This run uses the IHP SG13G2 PDK with a modified .lib file. The gates' delay, capacitance and power values were changed, so the results differ from those of the original IHP SG13G2. The other PDK files (.lef, .gds, wire RC) are unchanged.

--- src/rtl/pinwheel_debug_pkg.sv ---
// Shared constants for the pinwheel debug-register window: register word
// indices, STATUS bit layout and the default address tag.
package pinwheel_debug_pkg;

  localparam logic [3:0] DBG_BASE_TAG = 4'hF;

  // Word indices (bus_addr[7:2]) of the debug registers.
  localparam logic [5:0] DBG_CONSOLE_TX = 6'h00;
  localparam logic [5:0] DBG_STATUS     = 6'h01;
  localparam logic [5:0] DBG_TICKS_LO   = 6'h02;
  localparam logic [5:0] DBG_TICKS_HI   = 6'h03;
  localparam logic [5:0] DBG_SCRATCH    = 6'h04;
  localparam logic [5:0] DBG_TOHOST     = 6'h05;

  localparam int STATUS_EMPTY_BIT    = 0;
  localparam int STATUS_FULL_BIT     = 1;
  localparam int STATUS_OVERFLOW_BIT = 2;
  localparam int STATUS_COUNT_LSB    = 8;

endpackage

--- src/rtl/pinwheel_byte_fifo.sv ---
// Console byte FIFO: power-of-two depth, wrapping pointers, drops pushes
// that arrive while full with no pop, and records that in a sticky flag.
module pinwheel_byte_fifo #(
  parameter int DEPTH = 8,
  localparam int AW = $clog2(DEPTH),
  localparam int CW = $clog2(DEPTH) + 1
) (
  input  logic          clock,
  input  logic          reset_n,
  input  logic          push,
  input  logic [7:0]    push_data,
  input  logic          pop_ready,
  input  logic          overflow_clr,
  output logic          valid,
  output logic [7:0]    head_data,
  output logic [CW-1:0] count,
  output logic          full,
  output logic          empty,
  output logic          overflow
);

  // Handshake: valid (count != 0) with head_data held stable until the sink
  // raises pop_ready; a byte leaves exactly on a cycle with valid && pop_ready.
  logic [7:0]    mem [DEPTH];
  logic [AW-1:0] rd_ptr;
  logic [AW-1:0] wr_ptr;
  logic          pop;
  logic          push_ok;

  assign valid     = (count != '0);
  assign empty     = (count == '0);
  assign full      = (count == CW'(DEPTH));
  assign head_data = mem[rd_ptr];
  assign pop       = valid && pop_ready;
  assign push_ok   = push && (!full || pop);

  always_ff @(posedge clock) begin
    if (push_ok) mem[wr_ptr] <= push_data;
  end

  always_ff @(posedge clock or negedge reset_n) begin
    if (!reset_n) begin
      rd_ptr   <= '0;
      wr_ptr   <= '0;
      count    <= '0;
      overflow <= 1'b0;
    end else begin
      if (push_ok) wr_ptr <= wr_ptr + AW'(1);
      if (pop)     rd_ptr <= rd_ptr + AW'(1);
      case ({push_ok, pop})
        2'b10:   count <= count + CW'(1);
        2'b01:   count <= count - CW'(1);
        default: count <= count;
      endcase
      // A dropped push outranks a same-cycle software clear.
      if (push && !push_ok)  overflow <= 1'b1;
      else if (overflow_clr) overflow <= 1'b0;
    end
  end

endmodule

--- src/rtl/pinwheel_debug_regs.sv ---
// Debug-register responder for the pinwheel 0xFxxxxxxx data-bus window.
// Optional TOHOST register and test_done/test_pass ports: PINWHEEL_DEBUG_TOHOST_EN.
module pinwheel_debug_regs
  import pinwheel_debug_pkg::*;
#(
  parameter int         FIFO_DEPTH = 8,
  parameter logic [3:0] BASE_TAG   = DBG_BASE_TAG
) (
  input  logic        clock,
  input  logic        reset_n,
  input  logic [31:0] bus_addr,
  input  logic [31:0] bus_wdata,
  input  logic [3:0]  bus_wmask,
  input  logic        bus_wren,
  output logic [31:0] bus_rdata,
  output logic        console_valid,
  output logic [7:0]  console_data,
  input  logic        console_ready,
`ifdef PINWHEEL_DEBUG_TOHOST_EN
  output logic        test_done,
  output logic        test_pass,
`endif
  output logic        irq_overflow
);

  localparam int CW = $clog2(FIFO_DEPTH) + 1;

  logic          cs;
  logic          wr;
  logic [5:0]    reg_idx;
  logic [CW-1:0] fifo_count;
  logic [8:0]    count_wide;
  logic          fifo_full;
  logic          fifo_empty;
  logic          overflow;
  logic          tx_push;
  logic          ovf_clr;
  logic [63:0]   ticks;
  logic [31:0]   shadow_hi;
  logic [31:0]   scratch;
  logic [31:0]   status_val;
  logic [31:0]   rd_val;
  logic          unused_addr_bits;

  assign cs      = (bus_addr[31:28] == BASE_TAG);
  assign wr      = cs && bus_wren;
  assign reg_idx = bus_addr[7:2];
  assign tx_push = wr && (reg_idx == DBG_CONSOLE_TX) && bus_wmask[0];
  assign ovf_clr = wr && (reg_idx == DBG_STATUS) && bus_wmask[0] &&
                   bus_wdata[STATUS_OVERFLOW_BIT];
  // Upper address bits alias the window; byte offset is meaningless.
  assign unused_addr_bits = ^{bus_addr[27:8], bus_addr[1:0]};

  pinwheel_byte_fifo #(.DEPTH(FIFO_DEPTH)) u_fifo (
    .clock        (clock),
    .reset_n      (reset_n),
    .push         (tx_push),
    .push_data    (bus_wdata[7:0]),
    .pop_ready    (console_ready),
    .overflow_clr (ovf_clr),
    .valid        (console_valid),
    .head_data    (console_data),
    .count        (fifo_count),
    .full         (fifo_full),
    .empty        (fifo_empty),
    .overflow     (overflow)
  );

  assign irq_overflow = overflow;
  assign count_wide   = 9'(fifo_count);

  always_comb begin
    status_val = '0;
    status_val[STATUS_COUNT_LSB +: 8]  = count_wide[7:0];
    status_val[STATUS_OVERFLOW_BIT]    = overflow;
    status_val[STATUS_FULL_BIT]        = fifo_full;
    status_val[STATUS_EMPTY_BIT]       = fifo_empty;
  end

`ifdef PINWHEEL_DEBUG_TOHOST_EN
  logic [31:0] tohost;

  always_ff @(posedge clock or negedge reset_n) begin
    if (!reset_n) begin
      tohost    <= '0;
      test_done <= 1'b0;
      test_pass <= 1'b0;
    end else if (wr && (reg_idx == DBG_TOHOST)) begin
      tohost    <= bus_wdata;
      test_pass <= (bus_wdata == 32'd1);
      if (bus_wdata != '0) test_done <= 1'b1;
    end
  end
`endif

  always_comb begin
    rd_val = '0;
    case (reg_idx)
      DBG_STATUS:   rd_val = status_val;
      DBG_TICKS_LO: rd_val = ticks[31:0];
      DBG_TICKS_HI: rd_val = shadow_hi;
      DBG_SCRATCH:  rd_val = scratch;
`ifdef PINWHEEL_DEBUG_TOHOST_EN
      DBG_TOHOST:   rd_val = tohost;
`endif
      default:      rd_val = '0;
    endcase
  end

  always_ff @(posedge clock or negedge reset_n) begin
    if (!reset_n) begin
      bus_rdata <= '0;
      ticks     <= '0;
      shadow_hi <= '0;
      scratch   <= '0;
    end else begin
      bus_rdata <= cs ? rd_val : '0;
      ticks     <= ticks + 64'd1;
      // Reading LO freezes HI so a LO-then-HI pair is tear-free.
      if (cs && (reg_idx == DBG_TICKS_LO)) shadow_hi <= ticks[63:32];
      if (wr && (reg_idx == DBG_SCRATCH)) begin
        for (int b = 0; b < 4; b++) begin
          if (bus_wmask[b]) scratch[8*b +: 8] <= bus_wdata[8*b +: 8];
        end
      end
    end
  end

endmodule

--- config.mk ---
export PLATFORM = ihp-sg13g2
export DESIGN_NAME = pinwheel_debug_regs
export DESIGN_NICKNAME = d
export VERILOG_FILES = /design/src/rtl/pinwheel_debug_pkg.sv /design/src/rtl/pinwheel_byte_fifo.sv /design/src/rtl/pinwheel_debug_regs.sv
export SDC_FILE = /design/constraint.sdc
export NUM_CORES = 1
export LEC_CHECK = 0
export BUFFER_PORTS_ARGS = -buffer_cell sg13g2_buf_2
export CELL_PAD_IN_SITES_DETAIL_PLACEMENT = 1
export CELL_PAD_IN_SITES_GLOBAL_PLACEMENT = 2
export CORE_MARGIN = 20
export CORE_UTILIZATION = 44
export CTS_BUF_LIST = sg13g2_buf_4 sg13g2_buf_8
export DETAILED_ROUTE_END_ITERATION = 12
export LIB_FILES = /design/modified/sg13g2_stdcell_typ_1p20V_25C.lib
export PLACE_DENSITY_LB_ADDON = 0.12
export SYNTH_ARGS = -nofsm -noshare
export SYNTH_HDL_FRONTEND = slang
export SYNTH_SLANG_ARGS = --single-unit
--- constraint.sdc ---
create_clock -name clock -period 2.3 [get_ports clock]
set_input_delay 0 -clock clock [delete_from_list [all_inputs] [get_ports clock]]
set_output_delay 0 -clock clock [all_outputs]
set_load 0.03 [all_outputs]
--- ihp-sg13g2_excerpts/config.mk ---
# Excerpt of ihp-sg13g2/config.mk
# A value set with ?= is a default, which the design's own settings replace.
export DONT_USE_CELLS += \
sg13g2_lgcp_1 \
sg13g2_sighold \
sg13g2_slgcp_1 \
sg13g2_dfrbp_2
export IO_PLACER_V ?= Metal2
export IO_PLACER_H ?= Metal3
export MIN_ROUTING_LAYER    ?= Metal2
export MAX_ROUTING_LAYER    ?= Metal5
--- ihp-sg13g2_excerpts/tech.lef ---
# Excerpt of ihp-sg13g2/lef/sg13g2_tech.lef
LAYER Metal1
  TYPE ROUTING ;
  DIRECTION HORIZONTAL ;
  PITCH 0.42 ;
  WIDTH 0.16 ;
END Metal1
LAYER Metal2
  TYPE ROUTING ;
  DIRECTION VERTICAL ;
  PITCH 0.48 ;
  WIDTH 0.20 ;
END Metal2
LAYER Metal3
  TYPE ROUTING ;
  DIRECTION HORIZONTAL ;
  PITCH 0.42 ;
  WIDTH 0.20 ;
END Metal3
LAYER Metal4
  TYPE ROUTING ;
  DIRECTION VERTICAL ;
  PITCH 0.48 ;
  WIDTH 0.20 ;
END Metal4
LAYER Metal5
  TYPE ROUTING ;
  DIRECTION HORIZONTAL ;
  PITCH 0.42 ;
  WIDTH 0.20 ;
END Metal5
# Excerpt of ihp-sg13g2/lef/sg13g2_stdcell.lef
SITE CoreSite
  CLASS CORE ;
  SIZE 0.48 BY 3.78 ;
END CoreSite
--- ihp-sg13g2_excerpts/setRC.tcl ---
# Excerpt of ihp-sg13g2/setRC.tcl
# kohm/um and pF/um, for estimates until the routed wires are extracted.
set_layer_rc -layer Metal2 -resistance 2.53519E-03 -capacitance 1.69121E-04
set_layer_rc -layer Metal3 -resistance 1.54329E-03 -capacitance 1.82832E-04
set_layer_rc -layer Metal4 -resistance 6.31424E-04 -capacitance 1.66454E-04
set_layer_rc -layer Metal5 -resistance 6.84051E-04 -capacitance 8.57431E-05
set_wire_rc -signal -resistance 2.07259E-03 -capacitance 1.73072E-04
set_wire_rc -clock -resistance 2.48603E-03 -capacitance 1.44812E-04
--- ihp-sg13g2_excerpts/modified/cells.lib ---
/* modified .lib (not the original values) */
/* Excerpt of the modified library that the flow read. Cells: for some kinds of gate, the type with
   the most instances after synthesis of the first run. Some cells of the worst setup path after
   layout of the first run are included. Delay tables are given for some arcs of that path, cut to
   the rows and columns near its slews and loads. Of an arc's conditions, only those that set its
   delay on the path are kept. Further tables are examples, with their first few index points only.
   Other cells, attributes and tables are omitted. */
/* /design/modified/sg13g2_stdcell_typ_1p20V_25C.lib (modified) */
library (sg13g2_stdcell_typ_1p20V_25C) {
  delay_model : table_lookup;
  capacitive_load_unit (1,pf);
  leakage_power_unit : "1pW";
  time_unit : "1ns";
  voltage_unit : "1V";
  nom_voltage : 1.2;
  power_lut_template (POWER_7x7ds1) {
    variable_1 : input_transition_time;
    variable_2 : total_output_net_capacitance;
  }
  lu_table_template (TIMING_DELAY_7x7ds1) {
    variable_1 : input_net_transition;
    variable_2 : total_output_net_capacitance;
  }
  power_lut_template (passive_POWER_7x1ds1) {
    variable_1 : input_transition_time;
  }
  cell (sg13g2_a21oi_1) {
    area : 9.072;
    cell_leakage_power : 231.244;
    pin (Y) {
      direction : "output";
      function : "!((A1*A2)+B1)";
      max_capacitance : 0.3;
      timing () {
        related_pin : "A1";
        timing_sense : negative_unate;
        timing_type : combinational;
        cell_rise (TIMING_DELAY_7x7ds1) {
          index_1 ("0.0186, 0.0966");
          index_2 ("0.001, 0.0234, 0.039");
          values ( \
            "0.0403428, 0.153685, 0.231113", \
            "0.0624771, 0.181599, 0.259392" \
          );
        }
      }
    }
    pin (A1) {
      direction : "input";
      capacitance : 0.00343587;
    }
    pin (A2) {
      direction : "input";
      capacitance : 0.00347642;
    }
    pin (B1) {
      direction : "input";
      capacitance : 0.00328125;
    }
  }
  cell (sg13g2_and2_1) {
    area : 9.072;
    cell_leakage_power : 202.287;
    pin (X) {
      direction : "output";
      function : "(A*B)";
      max_capacitance : 0.3;
    }
    pin (A) {
      direction : "input";
      capacitance : 0.00315277;
    }
    pin (B) {
      direction : "input";
      capacitance : 0.00314479;
    }
  }
  cell (sg13g2_and4_1) {
    area : 14.5152;
    pin (X) {
      direction : "output";
      function : "(A*B*C*D)";
      max_capacitance : 0.3;
      timing () {
        related_pin : "A";
        timing_sense : positive_unate;
        timing_type : combinational;
        cell_rise (TIMING_DELAY_7x7ds1) {
          index_1 ("0.0186, 0.0966");
          index_2 ("0.0234, 0.039");
          values ( \
            "0.245812, 0.302772", \
            "0.284266, 0.341125" \
          );
        }
      }
    }
    pin (A) {
      direction : "input";
      capacitance : 0.00293851;
    }
    pin (B) {
      direction : "input";
      capacitance : 0.00309478;
    }
    pin (C) {
      direction : "input";
      capacitance : 0.00308908;
    }
    pin (D) {
      direction : "input";
      capacitance : 0.00309895;
    }
  }
  cell (sg13g2_buf_1) {
    area : 7.2576;
    cell_leakage_power : 226.15;
    pin (X) {
      direction : "output";
      function : "A";
      max_capacitance : 0.3;
    }
    pin (A) {
      direction : "input";
      capacitance : 0.002535;
    }
  }
  cell (sg13g2_buf_2) {
    area : 9.072;
    pin (X) {
      direction : "output";
      function : "A";
      max_capacitance : 0.6;
      timing () {
        related_pin : "A";
        timing_sense : positive_unate;
        timing_type : combinational;
        cell_fall (TIMING_DELAY_7x7ds1) {
          index_1 ("0.0186, 0.0966, 0.174");
          index_2 ("0.078, 0.1296, 0.216");
          values ( \
            "0.205018, 0.279741, 0.4044", \
            "0.253984, 0.328661, 0.453281", \
            "0.287668, 0.362332, 0.486909" \
          );
        }
      }
    }
    pin (A) {
      direction : "input";
      capacitance : 0.00293357;
    }
  }
  cell (sg13g2_buf_4) {
    area : 14.5152;
    pin (X) {
      direction : "output";
      function : "A";
      max_capacitance : 1.2;
      timing () {
        related_pin : "A";
        timing_sense : positive_unate;
        timing_type : combinational;
        cell_rise (TIMING_DELAY_7x7ds1) {
          index_1 ("0.174, 0.3294, 0.6408");
          index_2 ("0.001, 0.0936, 0.156");
          values ( \
            "0.18469, 0.287734, 0.344445", \
            "0.241821, 0.351841, 0.407117", \
            "0.325517, 0.446702, 0.503329" \
          );
        }
      }
    }
    pin (A) {
      direction : "input";
      capacitance : 0.00414641;
    }
  }
  cell (sg13g2_dfrbpq_1) {
    area : 48.9888;
    cell_leakage_power : 811.72;
    pin (Q) {
      direction : "output";
      function : "IQ";
      max_capacitance : 0.3;
      timing () {
        related_pin : "CLK";
        timing_sense : non_unate;
        timing_type : rising_edge;
        cell_rise (TIMING_DELAY_7x7ds1) {
          index_1 ("0.0186, 0.0966");
          index_2 ("0.001, 0.0234");
          values ( \
            "0.139118, 0.197185", \
            "0.172556, 0.231135" \
          );
        }
      }
    }
    pin (CLK) {
      direction : "input";
      capacitance : 0.00301895;
      internal_power () {
        rise_power (passive_POWER_7x1ds1) {
          index_1 ("0.0186, 0.0966, 0.174");
          values ( \
            "0.0082851, 0.00799537, 0.00801517" \
          );
        }
      }
    }
    pin (D) {
      direction : "input";
      capacitance : 0.00154739;
    }
    pin (RESET_B) {
      direction : "input";
      capacitance : 0.00554446;
    }
    ff (IQ,IQN) {
      clear : "RESET_B'";
      clocked_on : "CLK";
      next_state : "D";
    }
  }
  cell (sg13g2_inv_1) {
    area : 5.4432;
    cell_leakage_power : 96.3949;
    pin (Y) {
      direction : "output";
      function : "!(A)";
      max_capacitance : 0.3;
      timing () {
        related_pin : "A";
        timing_sense : negative_unate;
        timing_type : combinational;
        cell_rise (TIMING_DELAY_7x7ds1) {
          index_1 ("0.0186, 0.0966, 0.174");
          index_2 ("0.001, 0.0234, 0.039");
          values ( \
            "0.0197421, 0.081501, 0.123012", \
            "0.0382401, 0.122284, 0.165448", \
            "0.0474809, 0.154589, 0.202788" \
          );
        }
      }
    }
    pin (A) {
      direction : "input";
      capacitance : 0.00326889;
    }
  }
  cell (sg13g2_mux2_1) {
    area : 18.144;
    cell_leakage_power : 302.997;
    pin (X) {
      direction : "output";
      function : "(!S*A0)+(S*A1)";
      max_capacitance : 0.3;
      timing () {
        related_pin : "S";
        timing_sense : negative_unate;
        timing_type : combinational;
        when : "(A0 * !A1)";
        cell_rise (TIMING_DELAY_7x7ds1) {
          index_1 ("0.0966, 0.174, 0.3294");
          index_2 ("0.001, 0.0234");
          values ( \
            "0.192033, 0.28149", \
            "0.218749, 0.308172", \
            "0.256669, 0.346174" \
          );
        }
      }
      internal_power () {
        related_pin : "S";
        rise_power (POWER_7x7ds1) {
          index_1 ("0.0186, 0.0966");
          index_2 ("0.001, 0.0234, 0.039");
          values ( \
            "0.00744295, 0.00775504, 0.00777759", \
            "0.00736805, 0.00766432, 0.00771221" \
          );
        }
      }
    }
    pin (A0) {
      direction : "input";
      capacitance : 0.00414302;
    }
    pin (A1) {
      direction : "input";
      capacitance : 0.00429807;
    }
    pin (S) {
      direction : "input";
      capacitance : 0.00752496;
    }
  }
  cell (sg13g2_nand2_1) {
    area : 7.2576;
    cell_leakage_power : 119.431;
    pin (Y) {
      direction : "output";
      function : "!(A*B)";
      max_capacitance : 0.3;
      timing () {
        related_pin : "A";
        timing_sense : negative_unate;
        timing_type : combinational;
        cell_fall (TIMING_DELAY_7x7ds1) {
          index_1 ("0.0186, 0.0966");
          index_2 ("0.001, 0.0234");
          values ( \
            "0.023215, 0.0955893", \
            "0.040757, 0.127511" \
          );
        }
      }
    }
    pin (A) {
      direction : "input";
      capacitance : 0.00308795;
    }
    pin (B) {
      direction : "input";
      capacitance : 0.00318659;
    }
  }
  cell (sg13g2_nand3_1) {
    area : 9.072;
    pin (Y) {
      direction : "output";
      function : "!(A*B*C)";
      max_capacitance : 0.3;
      timing () {
        related_pin : "C";
        timing_sense : negative_unate;
        timing_type : combinational;
        cell_fall (TIMING_DELAY_7x7ds1) {
          index_1 ("0.3294, 0.6408");
          index_2 ("0.001, 0.0234");
          values ( \
            "0.0949017, 0.22748", \
            "0.118371, 0.285185" \
          );
        }
      }
    }
    pin (A) {
      direction : "input";
      capacitance : 0.00308135;
    }
    pin (B) {
      direction : "input";
      capacitance : 0.00322015;
    }
    pin (C) {
      direction : "input";
      capacitance : 0.00318771;
    }
  }
  cell (sg13g2_nor2_1) {
    area : 7.2576;
    cell_leakage_power : 172.481;
    pin (Y) {
      direction : "output";
      function : "!(A+B)";
      max_capacitance : 0.3;
    }
    pin (A) {
      direction : "input";
      capacitance : 0.00328393;
    }
    pin (B) {
      direction : "input";
      capacitance : 0.00315258;
    }
  }
  cell (sg13g2_nor4_1) {
    area : 10.8864;
    pin (Y) {
      direction : "output";
      function : "!(A+B+C+D)";
      max_capacitance : 0.3;
      timing () {
        related_pin : "B";
        timing_sense : negative_unate;
        timing_type : combinational;
        cell_rise (TIMING_DELAY_7x7ds1) {
          index_1 ("0.0186, 0.0966");
          index_2 ("0.0234, 0.039");
          values ( \
            "0.479826, 0.712544", \
            "0.513216, 0.746694" \
          );
        }
      }
    }
    pin (A) {
      direction : "input";
      capacitance : 0.00322569;
    }
    pin (B) {
      direction : "input";
      capacitance : 0.00324324;
    }
    pin (C) {
      direction : "input";
      capacitance : 0.00321012;
    }
    pin (D) {
      direction : "input";
      capacitance : 0.0030592;
    }
  }
  cell (sg13g2_o21ai_1) {
    area : 9.072;
    cell_leakage_power : 226.686;
    pin (Y) {
      direction : "output";
      function : "!((A1+A2)*B1)";
      max_capacitance : 0.3;
      timing () {
        related_pin : "A1";
        timing_sense : negative_unate;
        timing_type : combinational;
        cell_rise (TIMING_DELAY_7x7ds1) {
          index_1 ("0.0186, 0.0966, 0.174");
          index_2 ("0.001, 0.0234, 0.039");
          values ( \
            "0.0975886, 0.326495, 0.483237", \
            "0.139209, 0.373807, 0.530961", \
            "0.166271, 0.414297, 0.572027" \
          );
        }
      }
    }
    pin (A1) {
      direction : "input";
      capacitance : 0.00505732;
    }
    pin (A2) {
      direction : "input";
      capacitance : 0.0050109;
    }
    pin (B1) {
      direction : "input";
      capacitance : 0.00481445;
    }
  }
  cell (sg13g2_or4_1) {
    area : 14.5152;
    cell_leakage_power : 172.512;
    pin (X) {
      direction : "output";
      function : "(A+B+C+D)";
      max_capacitance : 0.3;
      timing () {
        related_pin : "A";
        timing_sense : positive_unate;
        timing_type : combinational;
        cell_rise (TIMING_DELAY_7x7ds1) {
          index_1 ("0.0186, 0.0966, 0.174");
          index_2 ("0.001, 0.0234");
          values ( \
            "0.0749805, 0.152282", \
            "0.122799, 0.199931", \
            "0.155843, 0.234345" \
          );
        }
      }
    }
    pin (A) {
      direction : "input";
      capacitance : 0.00375238;
    }
    pin (B) {
      direction : "input";
      capacitance : 0.00362087;
    }
    pin (C) {
      direction : "input";
      capacitance : 0.00357337;
    }
    pin (D) {
      direction : "input";
      capacitance : 0.00345432;
    }
  }
  cell (sg13g2_tiehi) {
    area : 7.2576;
    cell_leakage_power : 115.552;
    pin (L_HI) {
      direction : "output";
      function : "1";
    }
  }
  cell (sg13g2_xnor2_1) {
    area : 14.5152;
    cell_leakage_power : 264.883;
    pin (Y) {
      direction : "output";
      function : "!(A^B)";
      max_capacitance : 0.3;
      timing () {
        related_pin : "A";
        timing_sense : non_unate;
        timing_type : combinational;
        cell_rise (TIMING_DELAY_7x7ds1) {
          index_1 ("0.0186, 0.0966, 0.174");
          index_2 ("0.001, 0.0234");
          values ( \
            "0.0739787, 0.253524", \
            "0.111435, 0.297273", \
            "0.134704, 0.335059" \
          );
        }
      }
      internal_power () {
        related_pin : "B";
        rise_power (POWER_7x7ds1) {
          index_1 ("0.0186, 0.0966");
          index_2 ("0.001, 0.0234");
          values ( \
            "0.00763647, 0.00760474", \
            "0.00731277, 0.00746412" \
          );
        }
      }
    }
    pin (A) {
      direction : "input";
      capacitance : 0.00579044;
    }
    pin (B) {
      direction : "input";
      capacitance : 0.00524096;
    }
  }
}
# results with the modified .lib
-- The excerpt's cells in the synthesized netlist of the first run
- instances and area (library cell ; number ; total area (um^2)):
    dfrbpq_1 ; 235 ; 11512.4
    mux2_1 ; 137 ; 2485.7
    nand2_1 ; 61 ; 442.7
    xnor2_1 ; 54 ; 783.8
    buf_1 ; 44 ; 319.3
    a21oi_1 ; 32 ; 290.3
    nand3_1 ; 30 ; 272.2
    buf_2 ; 19 ; 172.4
    nor2_1 ; 15 ; 108.9
    and2_1 ; 14 ; 127.0
    inv_1 ; 12 ; 65.3
    and4_1 ; 10 ; 145.2
    buf_4 ; 5 ; 72.6
    or4_1 ; 3 ; 43.5
    o21ai_1 ; 3 ; 27.2
    nor4_1 ; 2 ; 21.8
    tiehi ; 1 ; 7.3
    types not in the excerpt (14) ; 127 ; 1987.6
    all cells ; 804 ; 18885.1

-- Worst setup path after layout of the first run, arc by arc
With extracted wires. A load is pins plus wire; the timer also models wire resistance, so a delay can differ from the table's value at that load.
- path type: input port to flip-flop
- arrival at the input port: 0.0000 ns
- arcs (library cell ; timing arc ; edges ; wire delay to the input (ns) ; slew at the input (ns) ; fanout ; load capacitance (pF) ; arc delay (ns)):
    dlygate4sd3_1 ; A -> X ; rise -> rise ; 0.0000 ; 0.0001 ; 1 ; 0.0048 ; 0.4532
    buf_2 ; A -> X ; rise -> rise ; 0.0000 ; 0.0531 ; 2 ; 0.0081 ; 0.1086
    and4_1 ; A -> X ; rise -> rise ; 0.0001 ; 0.0380 ; 2 ; 0.0351 ; 0.2974
    buf_4 ; A -> X ; rise -> rise ; 0.0006 ; 0.1977 ; 7 ; 0.0490 ; 0.2469
    nand2_1 ; A -> Y ; rise -> fall ; 0.0017 ; 0.0895 ; 1 ; 0.0045 ; 0.0524
    nor4_1 ; B -> Y ; fall -> rise ; 0.0000 ; 0.0376 ; 2 ; 0.0235 ; 0.4898
    nand3_1 ; C -> Y ; rise -> fall ; 0.0007 ; 0.5517 ; 1 ; 0.0043 ; 0.1345
    buf_2 ; A -> X ; fall -> fall ; 0.0000 ; 0.0847 ; 8 ; 0.1012 ; 0.2788
    mux2_1 ; S -> X ; fall -> rise ; 0.0028 ; 0.2111 ; 1 ; 0.0070 ; 0.2519
- data arrival time: 2.3196 ns
- data required time: 2.5731 ns
- slack: 0.2535 ns

# results with the modified .lib
==> impl_metrics.py, run 1 <==
metrics = {
    "routing": {
        "wl_metal3_um": 15060,
        "drtIter0Drc": 213,
        "ant_nets": 0,
        "remaining_drc_errors": 0,
        "wirelength_um": 35120,
        "avgRoutedWirePerCell_um": 33.42,
        "wl_metal2_um": 19810,
        "viasPerCell": 6.330,
        "wl_metal4_um": 250,
        "num_vias": 6653,
        "drtPass1Iterations": 4,
    },
    "sta": {
        "slew_headroom": 0.7800,
        "fin_hold_ws_ns": 0.03763,
        "slew_violations": 0,
        "setup_tns_ns": 0,
        "hold_viol": 0,
        "period_needed_ns": 2.046,
        "finalSetupViolations": 0,
        "drv_fanout": 0,
        "rsz0062_at_grt": "no",
        "maxClockFrequency_mhz": 488.6,
        "max_slew.worst_pin.slew_ns": 0.5517,
        "final.setup_skew_ns": 0.01381,
        "fin_crit_sh": 0.8898,
        "layout_setup_ws_ns": 0.2535,
    },
    "layout": {
        "nets": 1122,
        "drive_above_1_share": 0.1494,
        "fillers": 2516,
        "multi_input_area_um2": 6643,
        "antennaDiodeCount": 0,
        "area_growth_syn_to_layout_pct": 15.17,
        "regArea_um2": 11510,
        "final_cell_area_um2": 21750,
    },
    "synth": {
        "ys_ff_latch": 235,
        "seq_area_frac_synth": 0.6096,
        "syn_area_per_cell_um2": 23.49,
        "synth_cell_types": 31,
        "synth_cells": 804,
        "ys.flop_type": "dfrbpq_1",
        "yosys_warnings": 1,
        "syn_area_um2": 18890,
    },
    "floorplan": {
        "fp-row-count": 54,
        "taps": 0,
        "start_util": 0.4472,
        "die_height_um": 247.2,
        "die-area_um2": 61100,
        "core_area_um2": 42230,
        "chipWidth_um": 247.2,
        "num_io_pins": 114,
    },
    "clocking": {
        "cts_buffers": 39,
        "cts_tree": "built",
        "clk_pin_slew_ns": 0.04,
        "cts_max_path_buffers": 3,
        "ctsResizeCount": 0,
        "cts_setup_buffers": 0,
        "clk_latency_ns": 0.39,
        "cts_root_buffer": "buf_8",
        "cts.sinks": 235,
        "cts.htree.levels": 3,
    },
    "critical_path": {
        "start_kind": "input port",
        "cp_max_fo": 8,
        "required_ns": 2.57,
        "arrival_ns": 2.32,
        "end_kind": "flop",
        "worst-setup-path-type": "input port to flop",
    },
    "power": {
        "pwr-share-comb": 0.096,
        "p_seq_frac": 0.620,
        "p_leak_nw": 2565,
        "ir_drop_mv": 6.822,
        "swShare": 0.2129,
        "p_clk_frac": 0.284,
        "p_per_area_nw_per_um2": 315.7,
        "p_int_w": 0.005402,
        "p_switching_w": 0.001462,
    },
    "flow_run": {
        "maxCapViolCount": 0,
    },
    "hold_path": {
        "hp-class": "input port to flop",
    },
    "place": {
        "gp_congestion": 0.5029,
        "portBuffers": 91,
        "dp_hpwl_um": 26640,
        "place_area_um2": 20200,
        "pre_cts_slack_ns": 0.2937,
    },
    "grt": {
        "grt_overflow": 0,
        "grt_max_degree": 9,
        "grt_pass1_wl_um": 54200,
        "grt_pass1_vias": 7470,
        "grtUsageTotal": 0.07617,
        "antenna_found_initial": 0,
    },
    "status": {
        "status": "finished, final reports clean",
    },
}
==> routing by layer <==
metal / vias up / GRT usage / part of all wire
Metal5: - / 0 / 0
Metal4: 0 / 0 / 0.0071
Metal3: 43 / 0.1192 / 0.43
Metal2: 3124 / 0.1935 / 0.56
Metal1: 3486 / - / -
==> per-stage QoR <==
stage	power, W	std cells	util
5_1_grt	0.007091	1051	0.5151
2_1_floorplan	0.004781	867	-
6_report	0.006866	1051	0.5151
3_5_place_dp	0.004957	974	0.4784
3_3_place_gp	0.004944	974	0.4784
4_1_cts	0.006906	1051	0.5151
==> cells by family (layout without fill, tap and decap cells) <==
logic type / count (synthesis) / in the layout / share of synthesized area
muxes: 153 / 153 / 0.1639
xor gates and xnor gates: 71 / 71 / 0.05457
AOI/OAI and AO/OA: 69 / 69 / 0.03790
buffers and inverters: 84 / 268 / 0.03833
and+or+nand+nor: 191 / 191 / 0.09531
other: 1 / 64 / 0.0003843
DFF: 235 / 235 / 0.6096
==> worst max-delay path: stages <==
cell and delay [ns]:
dlygate4sd3_1 0.45, buf_2 0.11, and4_1 0.30, buf_4 0.25
nand2_1 0.05, nor4_1 0.49, nand3_1 0.13, buf_2 0.28
mux2_1 0.25
==> power by group through the flow <==
| stage | registers [W] | logic (W) | clock network, W |
|---|---|---|---|
| 3_5_place_dp | 0.00432 | 0.000638 | 0 |
| 2_1_floorplan | 0.00424 | 0.000539 | 0 |
| 5_1_grt | 0.00426 | 0.000700 | 0.00213 |
| 3_3_place_gp | 0.00431 | 0.000630 | 0 |
| 4_1_cts | 0.00426 | 0.000666 | 0.00198 |
| 6_report | 0.00426 | 0.000658 | 0.00195 |
==> final timing paths <==
path / from / end / slack, ns / depth (start not counted)
max in group asynchronous: reset_n / ticks[56] / 1.52 / 4
min in group asynchronous: reset_n / shadow_hi[5] / 0.11 / 2
worst max register to register: ticks[0] / ticks[58] / 0.33 / 6
worst max-delay path: bus_addr[30] / u_fifo.mem[2][4] / 0.25 / 9
worst min register to register: shadow_hi[21] / bus_rdata[21] / 0.27 / 2
worst min-delay path: bus_addr[2] / bus_rdata[2] / 0.04 / 4
==> cells in the mapped netlist (2+ instances only) <==
cell,instances,area share
o21ai_1,3,0.0014
nand2_1,61,0.023
mux4_1,16,0.032
nand3_1,30,0.014
and4_1,10,0.0077
nor4_1,2,0.0012
nand3b_1,4,0.0027
xnor2_1,54,0.042
a22oi_1,26,0.015
nor4_2,3,0.0035
a221oi_1,8,0.0061
mux2_1,137,0.13
or2_1,3,0.0014
buf_4,5,0.0038
buf_8,4,0.0050
dfrbpq_1,235,0.61
nor2_1,15,0.0058
xor2_1,17,0.013
a21oi_1,32,0.015
inv_1,12,0.0035
or3_1,2,0.0013
nand4_1,27,0.016
and2_1,14,0.0067
buf_2,19,0.0091
nor2b_1,5,0.0024
nor3_1,7,0.0034
or4_1,3,0.0023
and3_1,4,0.0027
buf_1,44,0.017
==> layout make-up <==
class,count,share of cell area
clock buffer,41,0.04446
clock inverter,1,0.0005005
inverter,12,0.003003
multi-input combinational,484,0.3054
sequential,235,0.5293
tie,64,0.02135
timing repair buffer,214,0.09601
==> sequential cells by signal (all words and copies together), names as in the netlist <==
name	flops
u_fifo.wr_ptr	3
u_fifo.rd_ptr	3
u_fifo.count	4
ticks	64
bus_rdata	32
u_fifo.overflow	1
scratch	32
shadow_hi	32
u_fifo.mem	64
==> cells in the final DEF (no fill, tap or decap), drive strengths merged, types with 4 or more instances in the layout <==
| cell | instances |
|---|---|
| tiehi | 64 |
| and4 | 10 |
| and2 | 14 |
| a21oi | 32 |
| xnor2 | 54 |
| a22oi | 26 |
| and3 | 4 |
| nor2b | 5 |
| buf | 220 |
| nand2 | 61 |
| xor2 | 17 |
| a221oi | 8 |
| dlygate4sd3 | 35 |
| dfrbpq | 235 |
| nand4 | 27 |
| mux2 | 137 |
| nor3 | 8 |
| mux4 | 16 |
| nor4 | 5 |
| nand3b | 4 |
| inv | 13 |
| nor2 | 15 |
| nand3 | 30 |
==> timing repair <==
action	in CTS	in global routing
endpoints found under the setup margin	0	0
endpoints found under the hold margin	44	0
hold buffers	35	0
Note: power is estimated with default switching activity, not from simulation.
==> inputs of run 2 (changes only) <==
==> constraint.sdc (replaced) <==
create_clock -name clock -period 2.3 [get_ports clock]
set_input_delay 0.23 -clock clock [delete_from_list [all_inputs] [get_ports clock]]
set_output_delay 0.23 -clock clock [all_outputs]
set_load 0.03 [all_outputs]
# results with the modified .lib
==> run 2 against run 1 <==
Clock skew fell by 0.0026 ns. Non-clock buffer count down 26. Combinational power is 1% lower. Worst hold slack improved by 0.032 ns. Highest routed layer unchanged. Largest power group unchanged. Fmax is 1.3% higher. Global-route usage grew 0.12 points. Power is essentially flat. Sequential share of layout area grew 1.1 points. Die area is the same.
==> impl_metrics.py, run 2 (same netlist as run 1, synthesis figures left out) <==
metrics = {
    "clocking": {
        "cts_setup_buffers": 0,
        "cts_max_path_buffers": 3,
        "cts.sinks": 235,
        "cts_root_buffer": "buf_8",
        "hold_buffers": 0,
        "ctsResizeCount": 0,
        "cts_tree": "built",
        "cts.htree.levels": 3,
        "clk_pin_slew_ns": 0.05,
        "cts_buffers": 39,
        "clk_latency_ns": 0.40,
    },
    "floorplan": {
        "taps": 0,
        "start_util": 0.4472,
        "die-area_um2": 61100,
        "num_io_pins": 114,
        "die_height_um": 247.2,
        "core_area_um2": 42230,
        "chipWidth_um": 247.2,
        "fp-row-count": 54,
    },
    "layout": {
        "reg.largest.list": "ticks x64, u_fifo.mem x64",
        "final_common_cell": "dfrbpq_1",
        "fillers": 2551,
        "area_growth_syn_to_layout_pct": 12.83,
        "drive_above_1_share": 0.1541,
        "nets": 1096,
        "final_cell_mix": "dfrbpq_1 (235), mux2_1 (137), buf_2 (104)",
        "antennaDiodeCount": 0,
    },
    "routing": {
        "wl_metal4_um": 119,
        "remaining_drc_errors": 0,
        "num_vias": 6566,
        "ant_nets": 0,
        "dr.max_layer_used": "Metal4",
        "wirelength_um": 35420,
        "drtPass1Iterations": 4,
        "wl_metal2_um": 19870,
        "avgRoutedWirePerCell_um": 34.56,
        "viasPerCell": 6.406,
        "drtIter0Drc": 248,
        "wl_metal3_um": 15430,
    },
    "critical_path": {
        "cp_max_fo": 7,
        "crit_chain": "buf_8 -> mux4_1 -> mux2_1 -> buf_2",
        "cpPeakStageDelay_ns": 0.41,
        "cp_slowest_cell": "dfrbpq_1",
        "end_kind": "output port",
        "required_ns": 2.07,
        "worst-setup-path-type": "flop to output port",
        "start_kind": "flop",
        "arrival_ns": 1.79,
    },
    "sta": {
        "period_needed_ns": 2.021,
        "max_slew.worst_pin.slew_ns": 0.4859,
        "fin_crit_sh": 0.8785,
        "final.setup_skew_ns": 0.01126,
        "slew_headroom": 0.8062,
        "slew_violations": 0,
        "setup_tns_ns": 0,
        "rsz0062_at_grt": "no",
        "hold_viol": 0,
        "drv_fanout": 0,
        "maxClockFrequency_mhz": 494.9,
        "layout_setup_ws_ns": 0.2793,
        "finalSetupViolations": 0,
    },
    "grt": {
        "grt_overflow": 0,
        "grt_max_degree": 9,
        "antenna_found_initial": 0,
        "grt_pass1_wl_um": 54950,
        "grtUsageTotal": 0.07741,
        "grt_pass1_vias": 7362,
    },
    "place": {
        "gp_congestion": 0.5028,
        "portBuffers": 91,
        "dp_hpwl_um": 27270,
        "pre_cts_slack_ns": 0.3063,
    },
    "hold_path": {
        "hp-class": "input port to flop",
    },
    "status": {
        "status": "finished, final reports clean",
    },
    "power": {
        "p_per_area_nw_per_um2": 322.1,
        "p_leak_nw": 2600,
        "ir_drop_mv": 2.716,
    },
    "flow_run": {
        "maxCapViolCount": 0,
    },
}
## run 2: layout make-up
type                       count  area [um^2]  share of cell area
sequential                   235        11510              0.5402
multi-input combinational    484         6643              0.3117
timing repair buffer         188         1647             0.07731
clock buffer                  41        967.1             0.04538
tie                           64        464.5             0.02180
inverter                      12        65.32            0.003065
clock inverter                 1        10.89           0.0005109
## run 2: power breakdown
part | switching (W) | total, W | internal, W
Clock | 0.00108 | 0.00195 | 0.000868
Combinational | 0.000305 | 0.000651 | 0.000345
Sequential | 0.0000855 | 0.00426 | 0.00418
## run 2: stage by stage
step | instance area (um^2) | hold slack [ns] | std cells | total power, W | utilization
after detailed placement | 20330 | 0.2615 | 983 | 0.004972 | 0.4815
after CTS | 21310 | 0.03714 | 1025 | 0.006903 | 0.5046
after global placement | 20330 | 0.2661 | 983 | 0.004959 | 0.4815
final | 21310 | 0.06937 | 1025 | 0.006865 | 0.5046
after floorplan | 19340 | 0.2408 | 867 | 0.004781 | -
after global routing | 21310 | 0.01774 | 1025 | 0.007099 | 0.5046
## run 2: per-layer routing
| layer | GRT usage | vias to the layer above |
|---|---|---|
| Metal3 | 0.1208 | 28 |
| Metal1 | - | 3429 |
| Metal4 | 0 | 0 |
| Metal2 | 0.1971 | 3109 |
| Metal5 | 0 | - |
## run 2: final timing paths
check	from	to	slack [ns]	cells past startpoint
min	bus_wdata[21]	scratch[21]	0.07	2
min in group asynchronous	reset_n	shadow_hi[20]	0.37	2
min reg2reg	shadow_hi[12]	bus_rdata[12]	0.27	2
max	u_fifo.rd_ptr[0]	console_data[0]	0.28	4
max in group asynchronous	reset_n	shadow_hi[26]	1.37	4
max reg2reg	ticks[13]	ticks[40]	0.34	6
## run 2: critical path, delay by kind of cell (launching register included)
| kind | cells | cell delay (ns) |
|---|---|---|
| flops | 1 | 0.41 |
| mux | 2 | 0.55 |
| buf+inv | 2 | 0.43 |
==> inputs of run 3 (changes only) <==
Settings changed: CELL_PAD_IN_SITES_GLOBAL_PLACEMENT 2 to 1, CORE_UTILIZATION 44 to 50, MAX_ROUTING_LAYER set to Metal4.
# results with the modified .lib
==> run 3 against run 2 <==
Largest power group unchanged. Die area fell by 10%. Fmax fell by 3.0%. First-iteration DRC count rose by 14%. Highest routed layer unchanged. Power fell by 0.11%. Flip-flop and latch count did not move. Sequential power barely moved. Non-clock buffer count fell by 2. Global-route usage rose by 4.0 points. Count of clock-buffer cells in the layout did not move. Core utilization rose by 7.7 points. Final area barely moved.
==> impl_metrics.py, run 3 (same netlist as run 1, synthesis figures left out) <==
metrics = {
    "hold_path": {
        "hp-class": "input port to flop",
    },
    "routing": {
        "wirelength_um": 35000,
        "remaining_drc_errors": 0,
        "ant_nets": 0,
        "num_vias": 6671,
        "drtPass1Iterations": 4,
        "avgRoutedWirePerCell_um": 34.21,
        "drtIter0Drc": 282,
        "wl_metal3_um": 15430,
        "wl_metal2_um": 19120,
        "viasPerCell": 6.521,
        "wl_metal4_um": 445,
    },
    "grt": {
        "grt_use_metal3": 0.1325,
        "top_usage_layer": "Metal2",
        "grt_max_degree": 9,
        "use_metal4": 0,
        "use_metal2": 0.2166,
        "antenna_found_initial": 0,
        "grtUsageTotal": 0.1178,
        "grt_pass1_vias": 7491,
        "grt_pass1_wl_um": 54710,
        "grt_overflow": 0,
    },
    "layout": {
        "fillers": 2106,
        "final_common_cell": "dfrbpq_1",
        "area_growth_syn_to_layout_pct": 12.80,
        "drive_above_1_share": 0.1564,
        "reg.largest.list": "ticks x64, u_fifo.mem x64",
        "final_cell_mix": "dfrbpq_1 (235), mux2_1 (137), buf_2 (107)",
        "post-route-util": 0.5812,
        "nets": 1094,
        "antennaDiodeCount": 0,
        "layout.cells.non_filler": 1023,
    },
    "clocking": {
        "clk_pin_slew_ns": 0.04,
        "cts_max_path_buffers": 3,
        "cts.sinks": 235,
        "cts.htree.levels": 3,
        "cts_buffers": 39,
        "cts_tree": "built",
        "cts_setup_buffers": 0,
        "clk_latency_ns": 0.40,
        "ctsResizeCount": 0,
        "hold_buffers": 0,
        "cts_root_buffer": "buf_8",
    },
    "place": {
        "portBuffers": 91,
        "gp_congestion": 0.6560,
        "pre_cts_slack_ns": 0.3326,
        "dp_hpwl_um": 26660,
        "dp_cells": 981,
    },
    "critical_path": {
        "regToRegSetupSlack_ns": 0.33,
        "arrival_ns": 1.85,
        "required_ns": 2.07,
        "cp_max_fo": 8,
        "end_kind": "output port",
        "start_kind": "flop",
        "worst-setup-path-type": "flop to output port",
    },
    "floorplan": {
        "start_util": 0.5153,
        "die-area_um2": 54920,
        "fp-row-count": 50,
        "chipWidth_um": 234.4,
        "core_area_um2": 36650,
        "die_height_um": 234.4,
        "taps": 0,
        "num_io_pins": 114,
    },
    "sta": {
        "hold_viol": 0,
        "setup_tns_ns": 0,
        "slew_violations": 0,
        "maxClockFrequency_mhz": 479.9,
        "fin_crit_sh": 0.9060,
        "drv_fanout": 0,
        "finalSetupViolations": 0,
        "period_needed_ns": 2.084,
        "rsz0062_at_grt": "no",
        "slew_headroom": 0.8082,
        "layout_setup_ws_ns": 0.2162,
        "final.setup_skew_ns": 0.01424,
        "max_slew.worst_pin.slew_ns": 0.4810,
    },
    "power": {
        "p_per_area_nw_per_um2": 321.9,
        "power.total_w": 0.006857,
        "p_leak_nw": 1911,
        "ir_drop_mv": 4.331,
    },
    "status": {
        "status": "finished, final reports clean",
    },
    "flow_run": {
        "maxCapViolCount": 0,
    },
}
## run 3: cell count changes in the layout (fill, tap and decap cells not counted)
cell / previous run / this run
buf_2: 104 / 107
buf_4: 4 / 2
buf_8: 45 / 46
buf_1: 76 / 72
## run 3: critical path: stages, from the launching register on
cell	delay, ns
dfrbpq_1	0.39
buf_8	0.28
buf_8	0.16
mux4_1	0.32
mux2_1	0.17
buf_2	0.16
## run 3: cell type report
type	instances	area [um^2]	area share
clock buffers	41	967.1	0.04540
clock inverters	1	10.89	0.0005110
inverters	12	65.32	0.003066
multi-input cells	484	6643	0.3118
flip-flops and latches	235	11510	0.5404
tie cells	64	464.5	0.02180
repair buffers	186	1640	0.07700
## run 3: final timing paths
path,depth (start not counted),to,start
hold / removal,3,bus_rdata[17],bus_addr[30]
hold reg to reg,2,bus_rdata[12],shadow_hi[12]
min in group asynchronous,2,bus_rdata[29],reset_n
setup reg to reg,6,ticks[61],ticks[10]
max in group asynchronous,4,scratch[8],reset_n
setup / recovery,5,console_data[5],u_fifo.rd_ptr[0]
## run 3: per-layer routing
metal / vias up / share of wire
Metal5: - / 0
Metal4: 0 / 0.013
Metal3: 74 / 0.44
Metal2: 3181 / 0.55
Metal1: 3416 / -
## run 3: power by group
part           internal, W  total, W  switching [W]
registers          0.00418   0.00426      0.0000862
logic             0.000352  0.000652       0.000300
clock network     0.000868   0.00194        0.00107
total              0.00540   0.00686        0.00146
## run 3: per-stage QoR
stage	instance area (um^2)	hold slack (ns)
after floorplan	19340	0.2408
after global placement	20320	0.2621
after detailed placement	20320	0.2628
after CTS	21300	0.01077
after global routing	21300	0.01408
final	21300	0.04102
